==> config.mk <==
export PLATFORM = ihp-sg13g2
export DESIGN_NAME = cla_pg_stage
export DESIGN_NICKNAME = d
export VERILOG_FILES = /design/src/rtl/cla_pkg.sv /design/src/rtl/pg_skid_fifo2.sv /design/src/rtl/cla_pg_stage.sv
export SDC_FILE = /design/constraint.sdc
export NUM_CORES = 1
export LEC_CHECK = 0
export ABC_AREA = 1
export CAP_MARGIN = 20
export CORE_UTILIZATION = 35
export CTS_BUF_LIST = sg13g2_buf_8
export CTS_CLUSTER_SIZE = 6
export DETAILED_ROUTE_END_ITERATION = 6
export DONT_BUFFER_PORTS = 1
export PLACE_DENSITY = 0.59
export SETUP_SLACK_MARGIN = 0.4
export SYNTH_ARGS = -nofsm -noshare
export SYNTH_HDL_FRONTEND = slang
export SYNTH_SLANG_ARGS = --single-unit
export TNS_END_PERCENT = 50
==> constraint.sdc <==
create_clock -name clk_i -period 1.25 [get_ports clk_i]
set_input_delay 0.0625 -clock clk_i [delete_from_list [all_inputs] [get_ports clk_i]]
set_output_delay 0.0625 -clock clk_i [all_outputs]
set_load 0.01 [all_outputs]
==> src/rtl/cla_pkg.sv <==
// Shared constants and payload type for the carry-look-ahead adder front end.
package cla_pkg;

    localparam int unsigned CLA_WIDTH = 32;
    localparam int unsigned GROUP_W   = 4;
    localparam int unsigned DEPTH_W   = 2;

    // 'generate' is a reserved word, so the generate vector is the 'gen' field.
    typedef struct packed {
        logic [CLA_WIDTH-1:0] propagate;
        logic [CLA_WIDTH-1:0] gen;
        logic                 cin;
    } pg_entry_t;

    localparam int unsigned ENTRY_W = $bits(pg_entry_t);

endpackage

==> src/rtl/pg_skid_fifo2.sv <==
// Generic 2-entry valid/ready FIFO; head is a plain register and both ready and
// valid come from flops, so there is no combinational path across the stage.
module pg_skid_fifo2 #(
    parameter int unsigned DATA_W = 8
) (
    input  logic              clk_i,
    input  logic              rst_ni,
    input  logic              in_valid_i,
    output logic              in_ready_o,
    input  logic [DATA_W-1:0] in_data_i,
    output logic              out_valid_o,
    input  logic              out_ready_i,
    output logic [DATA_W-1:0] out_data_o,
    output logic [1:0]        occupancy_o
);

    typedef enum logic [1:0] {
        ST_EMPTY = 2'd0,
        ST_ONE   = 2'd1,
        ST_FULL  = 2'd2
    } state_e;

    state_e            state_q;
    state_e            state_d;
    logic [DATA_W-1:0] head_q;
    logic [DATA_W-1:0] tail_q;
    logic              valid_q;
    logic              ready_q;
    logic              push_c;
    logic              pop_c;
    logic              load_head_c;
    logic              shift_head_c;
    logic              load_tail_c;

    assign push_c = in_valid_i && ready_q;
    assign pop_c  = valid_q && out_ready_i;

    // Occupancy transitions and register write enables.
    always_comb begin
        state_d      = state_q;
        load_head_c  = 1'b0;
        shift_head_c = 1'b0;
        load_tail_c  = 1'b0;
        case (state_q)
            ST_EMPTY: begin
                if (push_c) begin
                    state_d     = ST_ONE;
                    load_head_c = 1'b1;
                end
            end
            ST_ONE: begin
                if (push_c && pop_c) begin
                    load_head_c = 1'b1;
                end else if (push_c) begin
                    state_d     = ST_FULL;
                    load_tail_c = 1'b1;
                end else if (pop_c) begin
                    state_d = ST_EMPTY;
                end
            end
            ST_FULL: begin
                if (pop_c) begin
                    state_d      = ST_ONE;
                    shift_head_c = 1'b1;
                end
            end
            default: state_d = ST_EMPTY;
        endcase
    end

    // State plus flag flops precomputed from the next state.
    always_ff @(posedge clk_i or negedge rst_ni) begin
        if (!rst_ni) begin
            state_q <= ST_EMPTY;
            valid_q <= 1'b0;
            ready_q <= 1'b1;
        end else begin
            state_q <= state_d;
            valid_q <= (state_d != ST_EMPTY);
            ready_q <= (state_d != ST_FULL);
        end
    end

    // Entry storage.
    always_ff @(posedge clk_i or negedge rst_ni) begin
        if (!rst_ni) begin
            head_q <= '0;
            tail_q <= '0;
        end else begin
            if (load_head_c) begin
                head_q <= in_data_i;
            end else if (shift_head_c) begin
                head_q <= tail_q;
            end
            if (load_tail_c) begin
                tail_q <= in_data_i;
            end
        end
    end

    assign in_ready_o  = ready_q;
    assign out_valid_o = valid_q;
    assign out_data_o  = head_q;
    assign occupancy_o = 2'(state_q);

endmodule

==> src/rtl/cla_pg_stage.sv <==
// Operand stage feeding the 4-bit CLA groups: per-bit propagate/generate,
// buffered in a 2-entry FIFO so the group logic sees registered P/G vectors.
module cla_pg_stage
    import cla_pkg::*;
#(
    parameter int unsigned WIDTH   = CLA_WIDTH,
    parameter int unsigned DEPTH_W = 2
) (
    input  logic               clk_i,
    input  logic               rst_ni,
    input  logic               in_valid_i,
    output logic               in_ready_o,
    input  logic [WIDTH-1:0]   a_i,
    input  logic [WIDTH-1:0]   b_i,
    input  logic               cin_i,
    output logic               out_valid_o,
    input  logic               out_ready_i,
    output logic [WIDTH-1:0]   propagate_o,
    output logic [WIDTH-1:0]   generate_o,
    output logic               cin_o,
    output logic [DEPTH_W-1:0] occupancy_o
);

    // Payload type is sized by the package, so WIDTH must agree with it.
    if ((WIDTH % GROUP_W) != 0 || WIDTH != CLA_WIDTH || DEPTH_W != 2) begin : g_param_check
        $error("cla_pg_stage: WIDTH must be a multiple of GROUP_W and equal CLA_WIDTH; DEPTH_W must be 2");
    end

    pg_entry_t in_entry_c;
    pg_entry_t head;

    assign in_entry_c.propagate = a_i ^ b_i;
    assign in_entry_c.gen       = a_i & b_i;
    assign in_entry_c.cin       = cin_i;

    pg_skid_fifo2 #(
        .DATA_W (ENTRY_W)
    ) u_fifo (
        .clk_i       (clk_i),
        .rst_ni      (rst_ni),
        .in_valid_i  (in_valid_i),
        .in_ready_o  (in_ready_o),
        .in_data_i   (in_entry_c),
        .out_valid_o (out_valid_o),
        .out_ready_i (out_ready_i),
        .out_data_o  (head),
        .occupancy_o (occupancy_o)
    );

    assign propagate_o = head.propagate;
    assign generate_o  = head.gen;
    assign cin_o       = head.cin;

    // A bit can never both propagate and generate.
    a_pg_disjoint: assert property (@(posedge clk_i) disable iff (!rst_ni)
        out_valid_o |-> ((propagate_o & generate_o) == '0));

endmodule

# ---- After elaboration in Yosys (flattened, before gate mapping)
# Cells that the tools add are included.
dict set report totals {
  register_bits 134
  input_bits 69
  output_inout_bits 69
  word_cells 31
}
dict set report op_classes {
  n_eq_ne 3
  n_mux 15
  bitwise_logic 2
  reduce_logical 6
}
# op n
set op_table {}
lappend op_table {{$mux W65} 2}
lappend op_table {{$and A32 B32 Y32} 1}
lappend op_table {{$xor A32 B32 Y32} 1}
lappend op_table {{$mux W2} 5}
lappend op_table {{$mux W1} 6}
lappend op_table {{$pmux W2 S3} 1}
lappend op_table {{$reduce_bool A2 Y1} 2}
lappend op_table {{$logic_and A1 B1 Y1} 3}
lappend op_table {{$eq A2 B1 Y1 const B} 1}
lappend op_table {{$eq A2 B2 Y1 const B} 1}
lappend op_table {{$logic_not A2 Y1} 1}
lappend op_table {{$ne A2 B2 Y1 const B} 1}
lappend op_table {{$pmux W1 S2} 1}

# ---- Longest topological paths before layout
# Gate-level depths: netlist of the first run.
dict set report depth {
  ltp_word 6
  ltp_mapped 10
  mapped_depth_nobuf 7
}

# ---- Cells and area by module
# From an unflattened synthesis of the first run, not the netlist that was laid out.
dict set report hier_totals {
  hier_cells 894
  hier_area_um2 12660.8
}
# mod instances cells_per_inst area_each_um2 seq_area_each_um2
set by_module_without_submodules {}
lappend by_module_without_submodules {pg_skid_fifo2 1 798 11789.9 6564.5}
lappend by_module_without_submodules {cla_pg_stage 1 96 870.9 0.0}

# ---- Worst setup path after synthesis of the first run
# Ideal clock, no wire load.
dict set report synth_path {
  path_type {reg2reg}
  startpoint {register u_fifo.state_q[1], in the netlist u_fifo.occupancy_o[1]}
  endpoint {register u_fifo.head_q[10], in the netlist u_fifo.out_data_o[10]}
  setup_ns 0.118
  arrival_ns 0.825
  required_time_ns 1.132
  setup_slack_ns 0.307
  path_stages_with_launch 10
  path_buffers 4
  synth_period_minus_slack_ns 0.943
  path_cell_list {dfrbpq_1 > nor3_2 > buf_8 > nand2_2 > buf_8 > buf_16 > buf_16 > nand2_2 > nand2_1 > nand2_1}
}
dict set report synth_via {
  elab_chain_cells 3
  word_cells_on_any_way 7
  classes_between {eq/ne (2); mux (3); reduce/logical (2)}
}
# element line
set synth_lines {}
lappend synth_lines {{start, declared} pg_skid_fifo2.sv:23} ;# state_e state_q;
lappend synth_lines {{start signal, assigned} pg_skid_fifo2.sv:78} ;# state_q <= state_d;
lappend synth_lines {{$eq A2 B1 Y1, or another cell as far along} pg_skid_fifo2.sv:44} ;# case (state_q)
lappend synth_lines {{$pmux W1 S2 / $mux W1 (equally long branches)} pg_skid_fifo2.sv:44}
lappend synth_lines {{$mux W65 / $reduce_bool A2 Y1 (equally long branches)} --}
lappend synth_lines {{end signal, assigned} pg_skid_fifo2.sv:91} ;# head_q <= in_data_i;
lappend synth_lines {{end signal, assigned} pg_skid_fifo2.sv:93} ;# head_q <= tail_q;
lappend synth_lines {{end, declared} pg_skid_fifo2.sv:25} ;# logic [DATA_W-1:0] head_q;
# Parallel ways exist; a longest one is shown, timed or not.
# A chain may end at the register's enable or synchronous reset.

# ---- Worst setup path after layout of the first run
dict set report layout_path {
  startpoint {register u_fifo.valid_q, in the netlist u_fifo.out_valid_o}
  endpoint {register u_fifo.head_q[53], in the netlist u_fifo.out_data_o[53]}
}
dict set report layout_via {
  elab_chain_cells 5
  word_cells_on_any_way 8
  classes_between {mux (5); reduce/logical (3)}
}
# element line
set layout_lines {}
lappend layout_lines {{start, declared} pg_skid_fifo2.sv:27} ;# logic valid_q;
lappend layout_lines {{start signal, assigned} pg_skid_fifo2.sv:79} ;# valid_q <= (state_d != ST_EMPTY);
lappend layout_lines {{$logic_and A1 B1 Y1 (*)} pg_skid_fifo2.sv:36} ;# assign pop_c = valid_q && out_ready_i;
lappend layout_lines {{$logic_and A1 B1 Y1} pg_skid_fifo2.sv:52} ;# if (push_c && pop_c) begin
lappend layout_lines {{$mux W1} pg_skid_fifo2.sv:52}
lappend layout_lines {{$pmux W1 S2} pg_skid_fifo2.sv:44}
lappend layout_lines {{$mux W65 / $reduce_bool A2 Y1 (equally long branches)} --}
# Every way passes the cells marked *; elsewhere a longest branch is shown, timed or not.

==> results of run 1 <==
cells in the mapped netlist:
| cell | number | area, um2 |
|---|---|---|
| buf_1 | 2 | 14.5 |
| inv_1 | 37 | 201 |
| nor2_2 | 1 | 10.9 |
| a22oi_1 | 1 | 10.8 |
| o21ai_1 | 33 | 299 |
| xor2_1 | 32 | 464 |
| nand3_1 | 98 | 889 |
| nor3_2 | 1 | 16.3 |
| nor2b_1 | 65 | 590 |
| buf_4 | 14 | 203 |
| nor2_1 | 32 | 232 |
| buf_2 | 11 | 99.8 |
| a21oi_1 | 34 | 308 |
| nand2_1 | 239 | 1730 |
| nand2_2 | 30 | 327 |
| dfrbpq_1 | 134 | 6560 |
| inv_2 | 3 | 21.8 |
| buf_16 | 5 | 227 |
| buf_8 | 20 | 472 |
registers in the layout, indices dropped and copies added, names as in the netlist:
name,count
u_fifo.out_data_o,65
u_fifo.tail_q,65
u_fifo.occupancy_o,2
u_fifo.in_ready_o,1
u_fifo.out_valid_o,1
stage by stage:
step	hold slack [ns]	instances	utilization [%]
2_1_floorplan	0.160	792	-
3_3_place_gp	0.200	826	35.3
3_5_place_dp	0.202	826	35.3
4_1_cts	-0.0341	986	46.6
5_1_grt	0.000599	1006	49.7
6_report	-0.106	1006	49.7
power by group:
part	total [uW]	internal, uW	switching (uW)
clock	4340	2880	1450
combinational	5890	3380	2510
sequential	9880	8740	1130
logic make-up after synthesis:
family	share of synthesized area [%]
AND/OR/NAND/NOR	29.9
flip-flops	51.7
buffers and inverters	9.77
AO/OA/AOI/OAI	4.88
XOR/XNOR	3.66
worst max-delay path by stage:
stage	endpoint	from	slack, ns
floorplan	u_fifo.tail_q[41]$_DFFE_PN0P_	u_fifo.occupancy_o[0]$_DFF_PN0_	0.36
global placement	u_fifo.tail_q[22]$_DFFE_PN0P_	u_fifo.occupancy_o[0]$_DFF_PN0_	0.10
detailed placement	u_fifo.tail_q[22]$_DFFE_PN0P_	u_fifo.occupancy_o[0]$_DFF_PN0_	0.07
CTS	u_fifo.out_data_o[24]$_DFFE_PN0P_	u_fifo.occupancy_o[1]$_DFF_PN0_	0.15
global route	u_fifo.tail_q[16]$_DFFE_PN0P_	u_fifo.occupancy_o[1]$_DFF_PN0_	0.10
finish	u_fifo.out_data_o[53]$_DFFE_PN0P_	u_fifo.out_valid_o$_DFF_PN0_	0.19
metal layers:
metal   track usage (%)  vias up  share of wire [%]
Metal3             11.8       46                 45
Metal1                -     3053                  -
Metal4           0.0773        0               0.81
Metal2             16.9     2780                 54
Metal5                0        -                  0
critical path: stages (launching register included):
cell,delay [ns]
dfrbpq_2,0.21
nand2_2,0.09
nand2_2,0.07
nand2_2,0.14
buf_16,0.14
buf_16,0.08
buf_16,0.07
nor2b_2,0.04
nor2b_1,0.04
nand2_1,0.05
timing repair:
| item | CTS | global route |
|---|---|---|
| pin swaps | 26 | 12 |
| hold buffers | 96 | 0 |
| gates resized for setup | 137 | 132 |
| setup buffers | 7 | 18 |
| hold endpoints to repair | 94 | 0 |
| endpoints found under the setup margin | 132 | 134 |
layout make-up:
| cell class | instances | area share [%] |
|---|---|---|
| Sequential cell | 134 | 37.6 |
| Multi-Input combinational cell | 566 | 29.6 |
| Timing Repair Buffer | 209 | 24.7 |
| Clock buffer | 49 | 6.61 |
| Inverter | 40 | 1.34 |
| Clock inverter | 8 | 0.249 |
==> out/qor.txt, run 1 <==
Period Utilization, post-route: 84.8%
via count: 5879
Post-Layout Inst Area: 17500 um2
register area: 6570 um2
vias per inst: 5.84
sequential share of the synthesized area: 51.7%
RR Endpoint: u_fifo.out_data_o[53]$_DFFE_PN0P_
wl on Metal2: 14900 um
synthesized flop and latch total: 134
die area: 50800 um2
CTS buffer count: 49
vias in the first global route: 6053
min cycle time layout: 1.06 ns
H-tree Lvls: 5
Starting Density: 36.0%
antenna violations before repair: 0
GRT overflow: 0
hold crit path type: in -> async
PnR worst setup slack: 0.190 ns
Metal4 wire len: 223 um
Leak: 1.29 uW
ANT cells: 0
drt first pass iters: 4
nets@finish: 1069
CTS clock-pin slew for the worst setup and hold paths: 0.03 ns
filler cell count: 1922
final count of hold timing violations: 61
Metal3 wire length: 12500 um
cell count after synthesis: 792
largest net degree at the start of global routing: 124
commonest non-fill, non-tap cell in the layout: nand2_1
relative slew slack: 89.4%
Overall Global Routing Usage: 7.06%
Worst Setup Start Kind: register
Final Wtd Congestion: 0.502
tap cells: 0
detailed-placement wirelength estimate: 18100 um
max-slew violation count: 0
Critical Path RT: 1.43 ns
worst skew pair latency: 0.30 ns
Post-Route WL: 27600 um
PD cells: 1150 nW/um2
Worst-Margin Slew: 0.265 ns
unrepaired setup endpoints after global routing: yes
Final ANT Viol Nets: 0
synth warn: 1
Sink Count: 134
Initial DRC Count: 221
R2R depth: 9
Setup violations, final: 0
Site Rows: 49
Avg Cell Area, Syn: 16.0 um2
Yosys cell types: 19
Place WS: 0.0727 ns
Area growth syn-to-layout: 37.9%
Max FO, Critical Path: 8
hold_ws: -0.106 ns
footprint of the multi-input gates: 5170 um2
outcome: complete, but fails checks
Max Cap Viol: 0
clk buf depth: 3
reg2reg start: u_fifo.out_valid_o$_DFF_PN0_
IO Port Bufs: 0
area of the core: 35200 um2
CTS tree: built
post-synth net total: 861
failing checks: negative hold slack, max-fanout violations
clock root buffer master: buf_8
global-route wire length before repair: 41700 um
width of the die: 225 um
max-fanout violation count: 1
DP Area: 12400 um2
Remaining DRCs: 0
setup_tns: 0 ns
crit end category: register
R2R Setup Slk: 0.19 ns
share of cells above drive strength 1: 25.3%
Final Skew: 0.00497 ns
Max Clk Rate: 943 MHz
mean routed wirelength per cell: 27.4 um
Tot Pwr: 20100 uW
cell area after synthesis: 12700 um2
kind of critical path: reg -> reg
Crit path arrival time: 1.24 ns
maximum vdd drop: 28800 uV
I/O pin cnt: 138
most frequent cells in the layout: nand2_1 (215), dfrbpq_1 (131), nand3_1 (98)
Die Height: 225 um
No activity file was read; power rests on OpenSTA's default activity.
==> run 2: changes to the inputs <==
Clock period 1.25 ns to 1.1 ns, I/O delays scaled along.
==> out/qor.txt, run 2 (synthesis results as in run 1) <==
width of the die: 225 um (unchanged)
Crit path arrival time: 1.22 ns (-0.02 ns)
Final ANT Viol Nets: 0 (unchanged)
Place WS: -0.00294 ns (-0.0756 ns)
Remaining DRCs: 0 (unchanged)
Starting Density: 36.0% (unchanged)
Worst-Margin Slew: 0.162 ns (-0.103 ns)
Leak: 1.31 uW (+2.0%)
share of cells above drive strength 1: 23.1% (-2.3 points)
CTS tree: built
Sink Count: 134 (unchanged)
detailed-placement wirelength estimate: 18000 um (-0.58%)
IO Port Bufs: 0 (unchanged)
Critical Path RT: 1.28 ns (-0.15 ns)
outcome: complete, but fails checks
Max FO, Critical Path: 8 (unchanged)
hold crit path type: in -> async
Max Clk Rate: 962 MHz (+2.0%)
Final Skew: 0.00667 ns (+0.00170 ns)
max-slew violation count: 0 (unchanged)
global-route wire length before repair: 41100 um (-1.5%)
PD cells: 1340 nW/um2 (+16%)
mean routed wirelength per cell: 27.4 um (about the same)
H-tree Lvls: 5 (unchanged)
via count: 5546 (-5.7%)
GRT overflow: 0 (unchanged)
PnR worst setup slack: 0.0603 ns (-0.129 ns)
Tot Pwr: 22400 uW (+11%)
Post-Layout Inst Area: 16700 um2 (-4.3%)
most frequent cells in the layout: nand2_1 (222), dfrbpq_1 (130), nand3_1 (98)
tap cells: 0 (unchanged)
ANT cells: 0 (unchanged)
R2R depth: 8 (-1)
Site Rows: 49 (unchanged)
Setup violations, final: 0 (unchanged)
max-fanout violation count: 1 (unchanged)
Post-Route WL: 26900 um (-2.6%)
CTS buffer count: 49 (unchanged)
vias per inst: 5.66 (-3.2%)
reg2reg start: u_fifo.in_ready_o$_DFF_PN1_
wl on Metal2: 14500 um (-2.7%)
crit end category: register
unrepaired setup endpoints after global routing: yes
I/O pin cnt: 138 (unchanged)
Metal3 wire length: 12200 um (-2.5%)
Die Height: 225 um (unchanged)
CTS clock-pin slew for the worst setup and hold paths: 0.03 ns (about the same)
relative slew slack: 93.6% (+4.1 points)
die area: 50800 um2 (unchanged)
nets@finish: 1045 (-2.2%)
kind of critical path: reg -> reg
hold_ws: -0.109 ns (-0.00253 ns)
min cycle time layout: 1.04 ns (-0.0207 ns)
RR Endpoint: u_fifo.tail_q[47]$_DFFE_PN0P_
area of the core: 35200 um2 (unchanged)
Final Wtd Congestion: 0.503 (+0.28%)
worst skew pair latency: 0.30 ns (about the same)
maximum vdd drop: 24100 uV (-16%)
R2R Setup Slk: 0.06 ns (-0.13 ns)
Period Utilization, post-route: 94.5% (+9.7 points)
Area growth syn-to-layout: 31.9%
DP Area: 12700 um2 (+1.9%)
final count of hold timing violations: 128 (+110%)
commonest non-fill, non-tap cell in the layout: nand2_1
clock root buffer master: buf_8
Worst Setup Start Kind: register
Metal4 wire len: 218 um (-2.2%)
Overall Global Routing Usage: 7.00% (-0.062 points)
failing checks: negative hold slack, max-fanout violations
Max Cap Viol: 0 (unchanged)
setup_tns: 0 ns (unchanged)
drt first pass iters: 4 (unchanged)
largest net degree at the start of global routing: 131 (+5.6%)
vias in the first global route: 5913 (-2.3%)
antenna violations before repair: 0 (unchanged)
Initial DRC Count: 221 (unchanged)
clk buf depth: 3 (unchanged)
[run 2: changes by cell type in the layout (fill, tap and decap cells not counted), sizes merged]
cell / previous run / this run
buf: 162 / 166
inv: 48 / 46
dlygate4sd3: 96 / 68
[run 2: per-stage QoR]
stage	util, %	std cells
3_3_place_gp	36.0	833
6_report	47.5	980
4_1_cts	45.0	971
3_5_place_dp	36.0	833
2_1_floorplan	-	792
5_1_grt	47.5	980
[run 2: worst max-delay path by stage]
| stage | depth (start not counted) | endpoint | from | slack (ns) |
|---|---|---|---|---|
| 6_report | 8 | u_fifo.tail_q[47]$_DFFE_PN0P_ | u_fifo.in_ready_o$_DFF_PN1_ | 0.06 |
| 3_3_place_gp | 7 | u_fifo.out_data_o[26]$_DFFE_PN0P_ | u_fifo.in_ready_o$_DFF_PN1_ | 0.03 |
| 3_5_place_dp | 7 | u_fifo.out_data_o[47]$_DFFE_PN0P_ | u_fifo.occupancy_o[1]$_DFF_PN0_ | -0.003 |
| 4_1_cts | 9 | u_fifo.out_data_o[44]$_DFFE_PN0P_ | u_fifo.occupancy_o[1]$_DFF_PN0_ | 0.08 |
| 5_1_grt | 7 | u_fifo.tail_q[20]$_DFFE_PN0P_ | u_fifo.in_ready_o$_DFF_PN1_ | 0.003 |
| 2_1_floorplan | 8 | u_fifo.tail_q[41]$_DFFE_PN0P_ | u_fifo.occupancy_o[0]$_DFF_PN0_ | 0.21 |
[run 2: final cells by class]
cell class	count	area [um2]
Sequential cell	134	6570
Multi-Input combinational cell	566	5050
Clock buffer	49	1160
Clock inverter	6	32.7
Fill cell	2014	18500
Timing Repair Buffer	185	3700
Inverter	40	227
[run 2: critical path: stages, from the launching register on]
cell	delay, ns
dfrbpq_2	0.18
nor3_2	0.15
buf_1	0.12
nand2_2	0.08
buf_8	0.13
buf_16	0.09
buf_8	0.08
nor2_1	0.05
a21oi_1	0.04
[run 2: power breakdown]
group	total, uW	internal, uW	switching, uW
Sequential	11200	9940	1270
Clock	4930	3270	1660
Combinational	6220	3510	2710
Total	22400	16700	5640
[run 2: timing repair]
action	CTS	global route
endpoints found under the setup margin	135	136
resized for setup	101	102
setup buffers	15	9
hold buffers	68	0
endpoints found under the hold margin	91	0
pin swaps	9	14
cloned	0	0
[run 2: metal layers]
| metal | global-route usage [%] | vias up | part of all wire, % |
|---|---|---|---|
| Metal3 | 11.8 | 43 | 45 |
| Metal5 | 0 | - | 0 |
| Metal4 | 0 | 0 | 0.81 |
| Metal2 | 16.7 | 2508 | 54 |
| Metal1 | - | 2995 | - |
